File: src/rtl/programm_lader.sv
// programm_lader: boot loader that streams a length-prefixed image into instruction RAM
// and holds the CPU in reset until the load completes. Define PRUEFSUMME_EN for a trailing XOR checksum byte.
module programm_lader #(
    parameter int WORDS   = 256,
    parameter int TIMEOUT = 64
) (
    input  logic        Clock,
    input  logic        Reset,
    input  logic [7:0]  ByteRein,
    input  logic        ByteGueltig,
    output logic        ByteBereit,
    output logic [31:0] Adresse,
    output logic [31:0] DatenRaus,
    output logic        SchreibenAn,
    input  logic        DatenGeschrieben,
    output logic        Initialisierung,
    output logic        CpuReset,
    output logic        Fertig,
    output logic        Fehler
);

`ifdef PRUEFSUMME_EN
    typedef enum logic [2:0] {
        KOPF_H   = 3'd0,
        KOPF_L   = 3'd1,
        WORT     = 3'd2,
        SCHREIBE = 3'd3,
        PRUEFE   = 3'd4,
        FERTIG   = 3'd5,
        FEHLER   = 3'd6
    } zustand_t;
`else
    typedef enum logic [2:0] {
        KOPF_H   = 3'd0,
        KOPF_L   = 3'd1,
        WORT     = 3'd2,
        SCHREIBE = 3'd3,
        FERTIG   = 3'd5,
        FEHLER   = 3'd6
    } zustand_t;
`endif

    localparam logic [15:0] MAX_WORTE = 16'(WORDS);
    localparam logic [15:0] WARTE_MAX = 16'(TIMEOUT - 1);

    zustand_t    zustand_r;
    logic [15:0] anzahl_r;
    logic [15:0] wortZaehler_r;
    logic [15:0] warteZaehler_r;
    logic [1:0]  byteZaehler_r;
    logic [23:0] schiebe_r;

    logic        annahme_s;
    logic [15:0] anzahlNeu_s;
    logic [15:0] wortNaechst_s;
    logic        letztesWort_s;

    assign annahme_s     = ByteGueltig && ByteBereit;
    assign anzahlNeu_s   = {anzahl_r[15:8], ByteRein};
    assign wortNaechst_s = wortZaehler_r + 16'd1;
    assign letztesWort_s = (wortNaechst_s == anzahl_r);

`ifdef PRUEFSUMME_EN
    logic [7:0] pruefsumme_r;

    function automatic logic [7:0] xorNeu(input logic [7:0] alt, input logic [7:0] neu);
        return alt ^ neu;
    endfunction

    // Running XOR over header and payload bytes; the checksum byte itself is excluded.
    always_ff @(posedge Clock or negedge Reset) begin
        if (!Reset) begin
            pruefsumme_r <= 8'h00;
        end else if (annahme_s && (zustand_r != PRUEFE)) begin
            pruefsumme_r <= xorNeu(pruefsumme_r, ByteRein);
        end else begin
            pruefsumme_r <= pruefsumme_r;
        end
    end
`endif

    // Loader state machine with all outputs registered.
    always_ff @(posedge Clock or negedge Reset) begin
        if (!Reset) begin
            zustand_r       <= KOPF_H;
            anzahl_r        <= 16'd0;
            wortZaehler_r   <= 16'd0;
            warteZaehler_r  <= 16'd0;
            byteZaehler_r   <= 2'd0;
            schiebe_r       <= 24'd0;
            ByteBereit      <= 1'b0;
            Adresse         <= 32'd0;
            DatenRaus       <= 32'd0;
            SchreibenAn     <= 1'b0;
            Initialisierung <= 1'b1;
            CpuReset        <= 1'b1;
            Fertig          <= 1'b0;
            Fehler          <= 1'b0;
        end else begin
            case (zustand_r)
                KOPF_H: begin
                    ByteBereit <= 1'b1;
                    if (annahme_s) begin
                        anzahl_r[15:8] <= ByteRein;
                        zustand_r      <= KOPF_L;
                    end else begin
                        zustand_r      <= KOPF_H;
                    end
                end
                KOPF_L: begin
                    if (annahme_s) begin
                        anzahl_r[7:0] <= ByteRein;
                        wortZaehler_r <= 16'd0;
                        byteZaehler_r <= 2'd0;
                        if (anzahlNeu_s == 16'd0) begin
`ifdef PRUEFSUMME_EN
                            zustand_r       <= PRUEFE;
`else
                            zustand_r       <= FERTIG;
                            ByteBereit      <= 1'b0;
                            Initialisierung <= 1'b0;
                            CpuReset        <= 1'b0;
                            Fertig          <= 1'b1;
`endif
                        end else if (anzahlNeu_s > MAX_WORTE) begin
                            zustand_r  <= FEHLER;
                            ByteBereit <= 1'b0;
                            Fehler     <= 1'b1;
                        end else begin
                            zustand_r  <= WORT;
                        end
                    end else begin
                        zustand_r <= KOPF_L;
                    end
                end
                WORT: begin
                    if (annahme_s) begin
                        schiebe_r     <= {schiebe_r[15:0], ByteRein};
                        byteZaehler_r <= byteZaehler_r + 2'd1;
                        if (byteZaehler_r == 2'd3) begin
                            zustand_r      <= SCHREIBE;
                            ByteBereit     <= 1'b0;
                            SchreibenAn    <= 1'b1;
                            DatenRaus      <= {schiebe_r, ByteRein};
                            Adresse        <= {16'h0000, wortZaehler_r};
                            warteZaehler_r <= 16'd0;
                        end else begin
                            zustand_r <= WORT;
                        end
                    end else begin
                        zustand_r <= WORT;
                    end
                end
                SCHREIBE: begin
                    // An acknowledge in the expiry cycle takes priority over the timeout.
                    if (DatenGeschrieben) begin
                        SchreibenAn   <= 1'b0;
                        wortZaehler_r <= wortNaechst_s;
                        if (letztesWort_s) begin
`ifdef PRUEFSUMME_EN
                            zustand_r       <= PRUEFE;
                            ByteBereit      <= 1'b1;
`else
                            zustand_r       <= FERTIG;
                            Initialisierung <= 1'b0;
                            CpuReset        <= 1'b0;
                            Fertig          <= 1'b1;
`endif
                        end else begin
                            zustand_r     <= WORT;
                            ByteBereit    <= 1'b1;
                            byteZaehler_r <= 2'd0;
                        end
                    end else if (warteZaehler_r == WARTE_MAX) begin
                        zustand_r   <= FEHLER;
                        SchreibenAn <= 1'b0;
                        Fehler      <= 1'b1;
                    end else begin
                        warteZaehler_r <= warteZaehler_r + 16'd1;
                    end
                end
`ifdef PRUEFSUMME_EN
                PRUEFE: begin
                    ByteBereit <= 1'b1;
                    if (annahme_s) begin
                        ByteBereit <= 1'b0;
                        if (ByteRein == pruefsumme_r) begin
                            zustand_r       <= FERTIG;
                            Initialisierung <= 1'b0;
                            CpuReset        <= 1'b0;
                            Fertig          <= 1'b1;
                        end else begin
                            zustand_r <= FEHLER;
                            Fehler    <= 1'b1;
                        end
                    end else begin
                        zustand_r <= PRUEFE;
                    end
                end
`endif
                FERTIG: begin
                    zustand_r  <= FERTIG;
                    ByteBereit <= 1'b0;
                end
                FEHLER: begin
                    zustand_r  <= FEHLER;
                    ByteBereit <= 1'b0;
                end
                default: begin
                    zustand_r       <= FEHLER;
                    ByteBereit      <= 1'b0;
                    SchreibenAn     <= 1'b0;
                    Initialisierung <= 1'b1;
                    CpuReset        <= 1'b1;
                    Fertig          <= 1'b0;
                    Fehler          <= 1'b1;
                end
            endcase
        end
    end

endmodule

File: config.mk
export PLATFORM = asap7
export DESIGN_NAME = programm_lader
export DESIGN_NICKNAME = d
export VERILOG_FILES = /design/src/rtl/programm_lader.sv
export SDC_FILE = /design/constraint.sdc
export NUM_CORES = 1
export LEC_CHECK = 0
export ABC_CLOCK_PERIOD_IN_PS = 515
export BUFFER_PORTS_ARGS = -buffer_cell BUFx2_ASAP7_75t_R
export CAP_MARGIN = 20
export CORE_MARGIN = 1
export CORE_UTILIZATION = 60
export CORNER = BC
export DETAILED_ROUTE_END_ITERATION = 8
export HOLD_SLACK_MARGIN = 6.0
export PLACE_DENSITY = 0.95
export SETUP_SLACK_MARGIN = 5.0
export SLEW_MARGIN = 30
export SYNTH_ARGS = -nofsm -noshare
export SYNTH_HDL_FRONTEND = slang
export SYNTH_SLANG_ARGS = --single-unit
File: constraint.sdc
# times in ps, capacitances in fF
create_clock -name Clock -period 515 [get_ports Clock]
set_clock_uncertainty 10 [all_clocks]
set_input_delay 51.5 -clock Clock [delete_from_list [all_inputs] [get_ports Clock]]
set_output_delay 51.5 -clock Clock [all_outputs]
set_load 1 [all_outputs]
==> flow_metrics.tcl, run 1 <==
set metrics [dict create \
    arrival_ps 399 \
    final_area_um2 117.9 \
    layout_common_cells "DFFASRHQNx1 (130), TIEHIx1 (130), INVx1 (82)" \
    ys_warn_count 1 \
    dp_hpwl_um 1304 \
    critPathLaunch "zustand_r[2]" \
    tns_ps 0 \
    yosysTopAreaCell "DFFASRHQNx1" \
    cts_resized 0 \
    hold_path_class "primary input to register" \
    drt_iter0_drc 198 \
    maxSlewHeadroom 0.4731 \
    overflow 0 \
    viasPerCell 6.858 \
    timing.rr.start "zustand_r[2]" \
    io_pins 82 \
    worst_pin_slew_ps 168.6 \
    p_comb_frac 0.347 \
    max-cap-violations 0 \
    chipWidth_um 15.04 \
    die_area_um2 226.1 \
    min_period_ps 362.2 \
    firstDrtPassIters 4 \
    swShare 0.3323 \
    drtAntennaViolNets 0 \
    place.gp.congestion 0.5860 \
    ctsRootBufferMaster "BUFx4" \
    synth_top_area_share 0.4833 \
    post-route-period-util 0.7033 \
    syn_avg_cell_area_um2 0.1444 \
    htree_levels 4 \
    yosysUniqueCellTypes 39 \
    start_kind "register" \
    dieHeight_um 15.04 \
    max_clock_freq_mhz 2761 \
    nets 903 \
    grt_use_m3 0.2099 \
    diodes 0 \
    dr_total_vias 6837 \
    power_leakage_uw 0.06058 \
    m4WireLength_um 260 \
    grt.m4_usage 0.03375 \
    pwr_density_cell_nw_per_um2 14770 \
    place_area_um2 111.7 \
    required_ps 552 \
    clock_latency_ps 62 \
    p_int_uw 1163 \
    ys_ff_latch 130 \
    status "finished clean" \
    area_delta_synth_final_pct 15.63 \
    drc 0 \
    cts_tree "done" \
    core_area_um2 164.5 \
    track_usage 0.1045 \
    synth-seq-area-share 0.4833 \
    grt_pass1_wl_um 3046 \
    maxSlewViolCount 0 \
    cts_setup_buffers 0 \
    async_reset_ff_frac 1.000 \
    synthCells 706 \
    routedLengthm2_um 616 \
    numCtsBuffers 17 \
    p_sw_uw 578.7 \
    worst_setup_path_end_kind "register" \
    ir_worst_vdd_mv 4.673 \
    synth.area.top_cells "DFFASRHQNx1 (48%), OA21x2 (5.9%), NAND2x1 (5.6%)" \
    rows 47 \
    cts.sinks 130 \
    hold_viol 0 \
    grt-busiest-layer "M2" \
    cp_max_fo 25 \
    start_util 0.6200 \
    synth_flop_cell "DFFASRHQNx1" \
    cts_buffer_depth 2 \
    grt_max_degree 89 \
    hp-start "ByteRein[0]" \
    portBuffers 65 \
    fillers 786 \
    drive_above_1_share 0.2802 \
    path_class "register to register" \
    wl_m3_um 949 \
    rsz0062_at_grt "false" \
    syn_area_um2 102.0 \
    grt_pass1_vias 6191 \
    holdWs_ps 12.41 \
    power_frac_seq 0.413 \
    m2_usage 0.2385 \
    routed_wl_um 1878 \
    clk_pin_slew_ps 12 \
    clockPowerShare 0.240 \
    setup_viol 0 \
    wl_per_cell_um 1.884 \
]
[synth_stat cells, drive strengths merged (2+ instances only)]
library cell and number:
NAND2 65, OR4 10, DFFASRHQN 130, OR2 10, OR5 3, AND4 12, OR3 25, AND2 20
BUF 59, OA21 59, AOI221 2, INV 82, AOI21 20, AND3 49, AO21 59, XNOR2 23
XOR2 10, OAI21 16, AND5 2, AOI211 3, NOR2 30, OA211 9
[final timing paths]
check | endpoint | slack [ps] | depth (start not counted)
max in group asynchronous | DatenRaus[11] | 414 | 5
min in group asynchronous | DatenRaus[22] | 13 | 4
setup / recovery | warteZaehler_r[10] | 153 | 8
hold / removal | schiebe_r[0] | 12 | 3
hold reg to reg | Fehler | 28 | 1
setup reg to reg | warteZaehler_r[10] | 153 | 8
[cells by family after synthesis]
kind of cell    share of synthesized area
buf+inv                           0.08136
other cells                     0.0008579
compound gates                     0.1802
simple gates                       0.2023
flops                              0.4833
xor+xnor                          0.05204
[state kept, by name, summed over array words and instances (netlist names)]
name,count
Fehler,1
Adresse,16
zustand_r,3
SchreibenAn,1
ByteBereit,1
CpuReset,1
DatenRaus,32
Fertig,1
anzahl_r,16
byteZaehler_r,2
wortZaehler_r,16
schiebe_r,24
warteZaehler_r,16
[worst max-delay path: stages (launching register included)]
cell	delay (ps)
DFFASRHQNx1	66
INVx1	30
OR3x1	27
OR3x1	62
AO21x1	47
OR4x1	44
OR3x1	28
NAND2x1	8
OA211x2	20
[through the flow]
step | util | power [uW] | cells | setup slack [ps]
after floorplan | - | 1203 | 850 | 214.2
after global placement | 0.6771 | 1314 | 952 | 161.4
after detailed placement | 0.6791 | 1325 | 953 | 158.1
after CTS | 0.7169 | 1744 | 997 | 153.8
after global routing | 0.7169 | 1797 | 997 | 142.5
final | 0.7169 | 1741 | 997 | 152.8
[final cells by class]
cell class,count,area [um^2],area share
Sequential cell,130,49.28,0.4180
Multi-Input combinational cell,433,44.32,0.3759
Tie cell,146,6.386,0.05416
Timing Repair Buffer,81,6.313,0.05354
Clock buffer,22,4.476,0.03796
Inverter,82,3.587,0.03042
Tap cell,94,2.741,0.02325
Clock inverter,9,0.8019,0.006801
[timing repair]
item,CTS,global route
endpoints found under the setup margin,0,0
hold endpoints to repair,56,0
hold buffers,13,0
[routing by layer]
| metal | part of all wire | vias up |
|---|---|---|
| M1 | - | 2539 |
| M2 | 0.33 | 3712 |
| M3 | 0.51 | 508 |
| M4 | 0.14 | 70 |
| M5 | 0.026 | 4 |
| M6 | 0 | 4 |
| M7 | 0.0021 | - |
[power groups by stage]
stage          clock, uW  sequential [uW]  combinational [uW]
2_1_floorplan          0              685                 518
3_3_place_gp           0              724                 590
3_5_place_dp           0              727                 598
4_1_cts              420              720                 604
5_1_grt              433              729                 635
6_report             418              720                 603
Note: power is estimated with default switching activity, not from simulation.
==> run 2: changes to the inputs <==
ABC_AREA = 1   (was default)
ABC_CLOCK_PERIOD_IN_PS = 355   (was 515)
PLACE_DENSITY = 0.94   (was 0.95)
clock period = 355 ps   (was 515 ps; I/O delays follow)
==> flow_metrics.tcl, run 2 <==
set metrics [dict create \
    status "finished clean" \
    worst-path-stages 12 \
    synth.area.top_cells "DFFASRHQNx1 (47%), NOR2x1 (9.0%), AO21x1 (8.9%)" \
    min_period_ps 295.5 \
    overflow 0 \
    start_util 0.6136 \
    synth_most_common_cell "INVx1" \
    wl_m3_um 1098 \
    critical_path.top_delay_family "simple AND/OR/NAND/NOR gates" \
    wl_per_cell_um 1.892 \
    rows 48 \
    worstPathCellList "NOR2x2, NAND2x2, NOR2x2, NAND3x1, AOI21x1, NOR2x1, NOR2x1, NAND3x1, NOR2x2, AOI21x1, NAND3x1, NAND2x1" \
    grt_use_m3 0.2443 \
    hp-start "ByteRein[0]" \
    synth_flop_cell "DFFASRHQNx1" \
    grt_pass1_wl_um 3358 \
    ctsRootBufferMaster "BUFx4" \
    hold_path_depth 4 \
    io_pins 82 \
    hold_path_class "primary input to register" \
    regToRegSetupSlack_ps 59 \
    drt_iter0_drc 220 \
    max_stage_delay_ps 58 \
    m2_usage 0.2572 \
    synthCells 779 \
    final_common_cell "INVx1" \
    drc 0 \
    yosysUniqueCellTypes 38 \
    ys_warn_count 1 \
    worst_pin_slew_ps 104.5 \
    layout_common_cells "INVx1 (141), DFFASRHQNx1 (130), TIEHIx1 (130)" \
    routed_wl_um 2108 \
    drive_above_1_share 0.1916 \
    cts_resized 0 \
    worst_setup_path_end_kind "register" \
    hold_buffers 23 \
    clock_latency_ps 65 \
    synth-seq-area-share 0.4704 \
    grt-busiest-layer "M2" \
    syn_avg_cell_area_um2 0.1345 \
    hold_viol 0 \
    cts.sinks 130 \
    viasPerCell 6.694 \
    start_kind "register" \
    syn_area_um2 104.8 \
    pwr_density_cell_nw_per_um2 11760 \
    ys_top_cells_by_count "INVx1 (141), DFFASRHQNx1 (130), NOR2x1 (108)" \
    yosysTopAreaCell "DFFASRHQNx1" \
    largest_register_ffs 32 \
    cp_max_fo 7 \
    post-route-period-util 0.8325 \
    dr_total_vias 7457 \
    maxSlewHeadroom 0.6734 \
    track_usage 0.1148 \
    portBuffers 65 \
    die_area_um2 231.5 \
    numCtsBuffers 17 \
    nets 1017 \
    firstDrtPassIters 4 \
    max-cap-violations 0 \
    maxSlewViolCount 0 \
    synth_top_area_share 0.4704 \
    max_clock_freq_mhz 3384 \
    rsz0062_at_grt "false" \
    grt.m4_usage 0.03075 \
    setup_viol 0 \
    async_reset_ff_frac 1.000 \
    cp_num_buf_inv 0 \
    place.gp.congestion 0.6070 \
    dieHeight_um 15.21 \
    grt_max_degree 43 \
    slowest_stage "DFFASRHQNx1" \
    diodes 0 \
    htree_levels 4 \
    path_class "register to register" \
    arrival_ps 331 \
    top_register "DatenRaus" \
    ir_worst_vdd_mv 4.278 \
    drtAntennaViolNets 0 \
    cts_buffer_depth 2 \
    r2r_cells 12 \
    hold_path_end "DatenRaus[0]" \
    power_leakage_uw 0.06758 \
    tns_ps 0 \
    core_area_um2 170.8 \
    top_regs "DatenRaus x32, schiebe_r x24" \
    cts_tree "done" \
    cts_setup_buffers 0 \
    dp_hpwl_um 1480 \
    routedLengthm2_um 661 \
    chipWidth_um 15.21 \
    reg2reg_to "ByteBereit" \
    m4WireLength_um 292 \
    clk_pin_slew_ps 13 \
    grt_pass1_vias 6738 \
    required_ps 391 \
    timing.rr.start "wortZaehler_r[0]" \
    ys_ff_latch 130 \
    area_delta_synth_final_pct 18.51 \
    power.total_uw 1460 \
]
## run 2: area by class of cell
class	count	area, um^2
Clock buffer	20	3.907
Clock inverter	12	1.560
Fill cell	755	46.60
Inverter	146	6.474
Multi-Input combinational cell	457	45.59
Sequential cell	130	49.28
Tap cell	96	2.799
Tie cell	146	6.386
Timing Repair Buffer	107	8.165
## run 2: worst reg2reg max path: stages (launching register included)
cell	delay [ps]
DFFASRHQNx1	58
NOR2x2	26
NAND2x2	29
NOR2x2	25
NAND3x1	17
AOI21x1	15
NOR2x1	11
NOR2x1	12
NAND3x1	17
NOR2x2	16
AOI21x1	23
NAND3x1	11
NAND2x1	9
## run 2: kinds of logic (layout without fill, tap and decap cells)
family,count (synthesis),count (layout),share of synthesized area
AO/OA/AOI/OAI,168,168,0.1611
XOR/XNOR,17,17,0.02672
adder cells (fa/ha/maj),1,1,0.001252
buffers and inverters,190,285,0.09379
flip-flops,130,130,0.4704
other,2,146,0.0008350
AND/OR/NAND/NOR,271,271,0.2459
## run 2: power by group
part | internal [uW] | total [uW] | switching, uW
sequential | 532 | 590 | 58.1
combinational | 126 | 286 | 161
clock | 331 | 584 | 253
total | 989 | 1460 | 472
## run 2: stage by stage
step                instance area (um^2)    util  hold slack (ps)  worst slack [ps]  std cells
floorplan                          111.1       -          -0.2917             84.75        923
global placement                   116.5  0.6823            28.91             72.28       1052
detailed placement                 116.5  0.6823            29.63             66.87       1052
CTS                                123.7  0.7241            6.551             62.60       1107
global route                       124.2  0.7271            9.050             48.39       1114
finish                             124.2  0.7271            10.62             59.45       1114
## run 2: metal layers
metal  vias to the layer above  part of all wire
M1                        2737                 -
M2                        3993              0.31
M3                         662              0.52
M4                          65              0.14
M5                           0             0.026
M6                           0                 0
M7                           -                 0
## run 2: worst max-delay path by stage
stage	startpoint	to
5_1_grt	wortZaehler_r[0]	ByteBereit
3_3_place_gp	zustand_r[2]	warteZaehler_r[3]
2_1_floorplan	wortZaehler_r[0]	ByteBereit
4_1_cts	wortZaehler_r[0]	ByteBereit
6_report	wortZaehler_r[0]	ByteBereit
3_5_place_dp	wortZaehler_r[0]	byteZaehler_r[1]
==> run 3: changes to the inputs <==
ABC_CLOCK_PERIOD_IN_PS = 298   (was 355)
clock period = 298 ps   (was 355 ps; I/O delays follow)
==> flow_metrics.tcl, run 3 (same netlist as run 2, synthesis figures left out) <==
set metrics [dict create \
    path_class "register to register" \
    top_regs "DatenRaus x32, schiebe_r x24" \
    grt_pass1_wl_um 3457 \
    cts.sinks 130 \
    io_pins 82 \
    grt.m4_usage 0.03830 \
    portBuffers 65 \
    grt_pass1_vias 6920 \
    hold_path_class "primary input to register" \
    required_ps 336 \
    grt-busiest-layer "M2" \
    htree_levels 4 \
    max_stage_delay_ps 46 \
    routed_wl_um 2242 \
    numCtsBuffers 17 \
    clk_pin_slew_ps 12 \
    core_area_um2 170.8 \
    drt_iter0_drc 189 \
    cts_tree "done" \
    tns_ps 0 \
    critPathLaunch "warteZaehler_r[0]" \
    dieHeight_um 15.21 \
    worst_pin_slew_ps 153.1 \
    rsz0062_at_grt "true" \
    slowest_stage "DFFASRHQNx1" \
    dr_total_vias 7692 \
    fin_ws_ps 9.825 \
    drive_above_1_share 0.2052 \
    m2_usage 0.2656 \
    firstDrtPassIters 4 \
    rows 48 \
    cp_max_fo 4 \
    area_delta_synth_final_pct 20.05 \
    r2r_cells 13 \
    stdcell_count 1129 \
    cts_buffer_depth 2 \
    top_register "DatenRaus" \
    arrival_ps 326 \
    max_clock_freq_mhz 3470 \
    start_kind "register" \
    largest_register_ffs 32 \
    grt_use_m3 0.2436 \
    nets 1032 \
    power_leakage_uw 0.07010 \
    reg2reg_to "warteZaehler_r[12]" \
    chipWidth_um 15.21 \
    place.gp.congestion 0.6119 \
    holdWs_ps 8.515 \
    fillers 725 \
    ctsRootBufferMaster "BUFx4" \
    regToRegSetupSlack_ps 10 \
    dp_slack_ps 17.04 \
    diodes 0 \
    worstPathCellList "NOR2x1, AND2x2, AND3x2, NAND2x1, NOR2x1, NAND2x1, NOR2x1, NAND2x1, INVx2, NAND2x1, NOR2x1, NAND2x1, AND3x1" \
    placed_cells 1057 \
    maxSlewViolCount 0 \
    final_common_cell "INVx1" \
    critPathCapture "warteZaehler_r[12]" \
    dp_hpwl_um 1530 \
    layout_common_cells "INVx1 (141), DFFASRHQNx1 (130), TIEHIx1 (130)" \
    ir_worst_vdd_mv 6.840 \
    min_period_ps 288.2 \
    die_area_um2 231.5 \
    start_util 0.6136 \
    drtAntennaViolNets 0 \
    post-route-period-util 0.9670 \
    crit_top_cell "NAND2x1" \
    status "finished clean" \
    grt_max_degree 54 \
    overflow 0 \
    max-cap-violations 0 \
    maxSlewHeadroom 0.5217 \
    worst_setup_path_end_kind "register" \
    drc 0 \
    timing.rr.start "warteZaehler_r[0]" \
    clock_latency_ps 64 \
    hold_viol 0 \
    wl_per_cell_um 1.986 \
    viasPerCell 6.813 \
    track_usage 0.1173 \
    pwr_density_cell_nw_per_um2 14380 \
    setup_viol 0 \
]
run 3: changes by cell type in the layout (fill, tap and decap cells not counted), sizes merged:
cell and delta:
BUF +19, INV -3, CKINVDC -1
run 3: metal layers:
metal	wire (um)	up-vias	part of all wire
M1	-	2769	-
M2	708	4116	0.32
M3	1131	728	0.50
M4	336	77	0.15
M5	64	2	0.029
M6	1	0	0.00045
M7	0	-	0
run 3: layout make-up:
class	count	area, um^2	share of cell area
Clock buffer	24	4.782	0.03802
Sequential cell	130	49.28	0.3918
Inverter	146	6.474	0.05147
Tie cell	146	6.386	0.05077
Timing Repair Buffer	122	9.404	0.07477
Clock inverter	8	0.9477	0.007534
Tap cell	96	2.799	0.02226
Multi-Input combinational cell	457	45.71	0.3634
run 3: timing repair:
item | CTS | global route
hold buffers | 35 | 0
endpoints found under the setup margin | 0 | 4
gates resized for setup | 0 | 2
hold endpoints to repair | 80 | 0
setup buffers | 0 | 5
run 3: per-stage QoR:
step           cell area, um^2    util  power, uW
4_1_cts                  125.2  0.7334       1799
5_1_grt                  125.8  0.7366       1850
6_report                 125.8  0.7366       1809
2_1_floorplan            111.1       -      990.2
3_3_place_gp             116.9  0.6849       1037
3_5_place_dp             116.9  0.6849       1045
run 3: worst min path at each step:
stage	startpoint	to	slack (ps)	depth (start not counted)
6_report	DatenGeschrieben	wortZaehler_r[0]	9	5
5_1_grt	DatenGeschrieben	wortZaehler_r[0]	8	5
4_1_cts	DatenGeschrieben	wortZaehler_r[9]	8	5
3_5_place_dp	warteZaehler_r[4]	warteZaehler_r[4]	29	1
3_3_place_gp	warteZaehler_r[4]	warteZaehler_r[4]	29	1
2_1_floorplan	Reset	CpuReset	-6	0
run 3: power by group:
part / switching [uW] / leakage, uW / internal [uW]
logic: 200 / 0.0499 / 153
clock network: 288 / 0.00511 / 466
registers: 66.6 / 0.0151 / 634
run 3: worst max-delay path: cells and delay by family (launching register included):
family / cells / cell delay, ps
flip-flops: 1 / 46
buffers and inverters: 1 / 10
AND/OR/NAND/NOR: 12 / 205
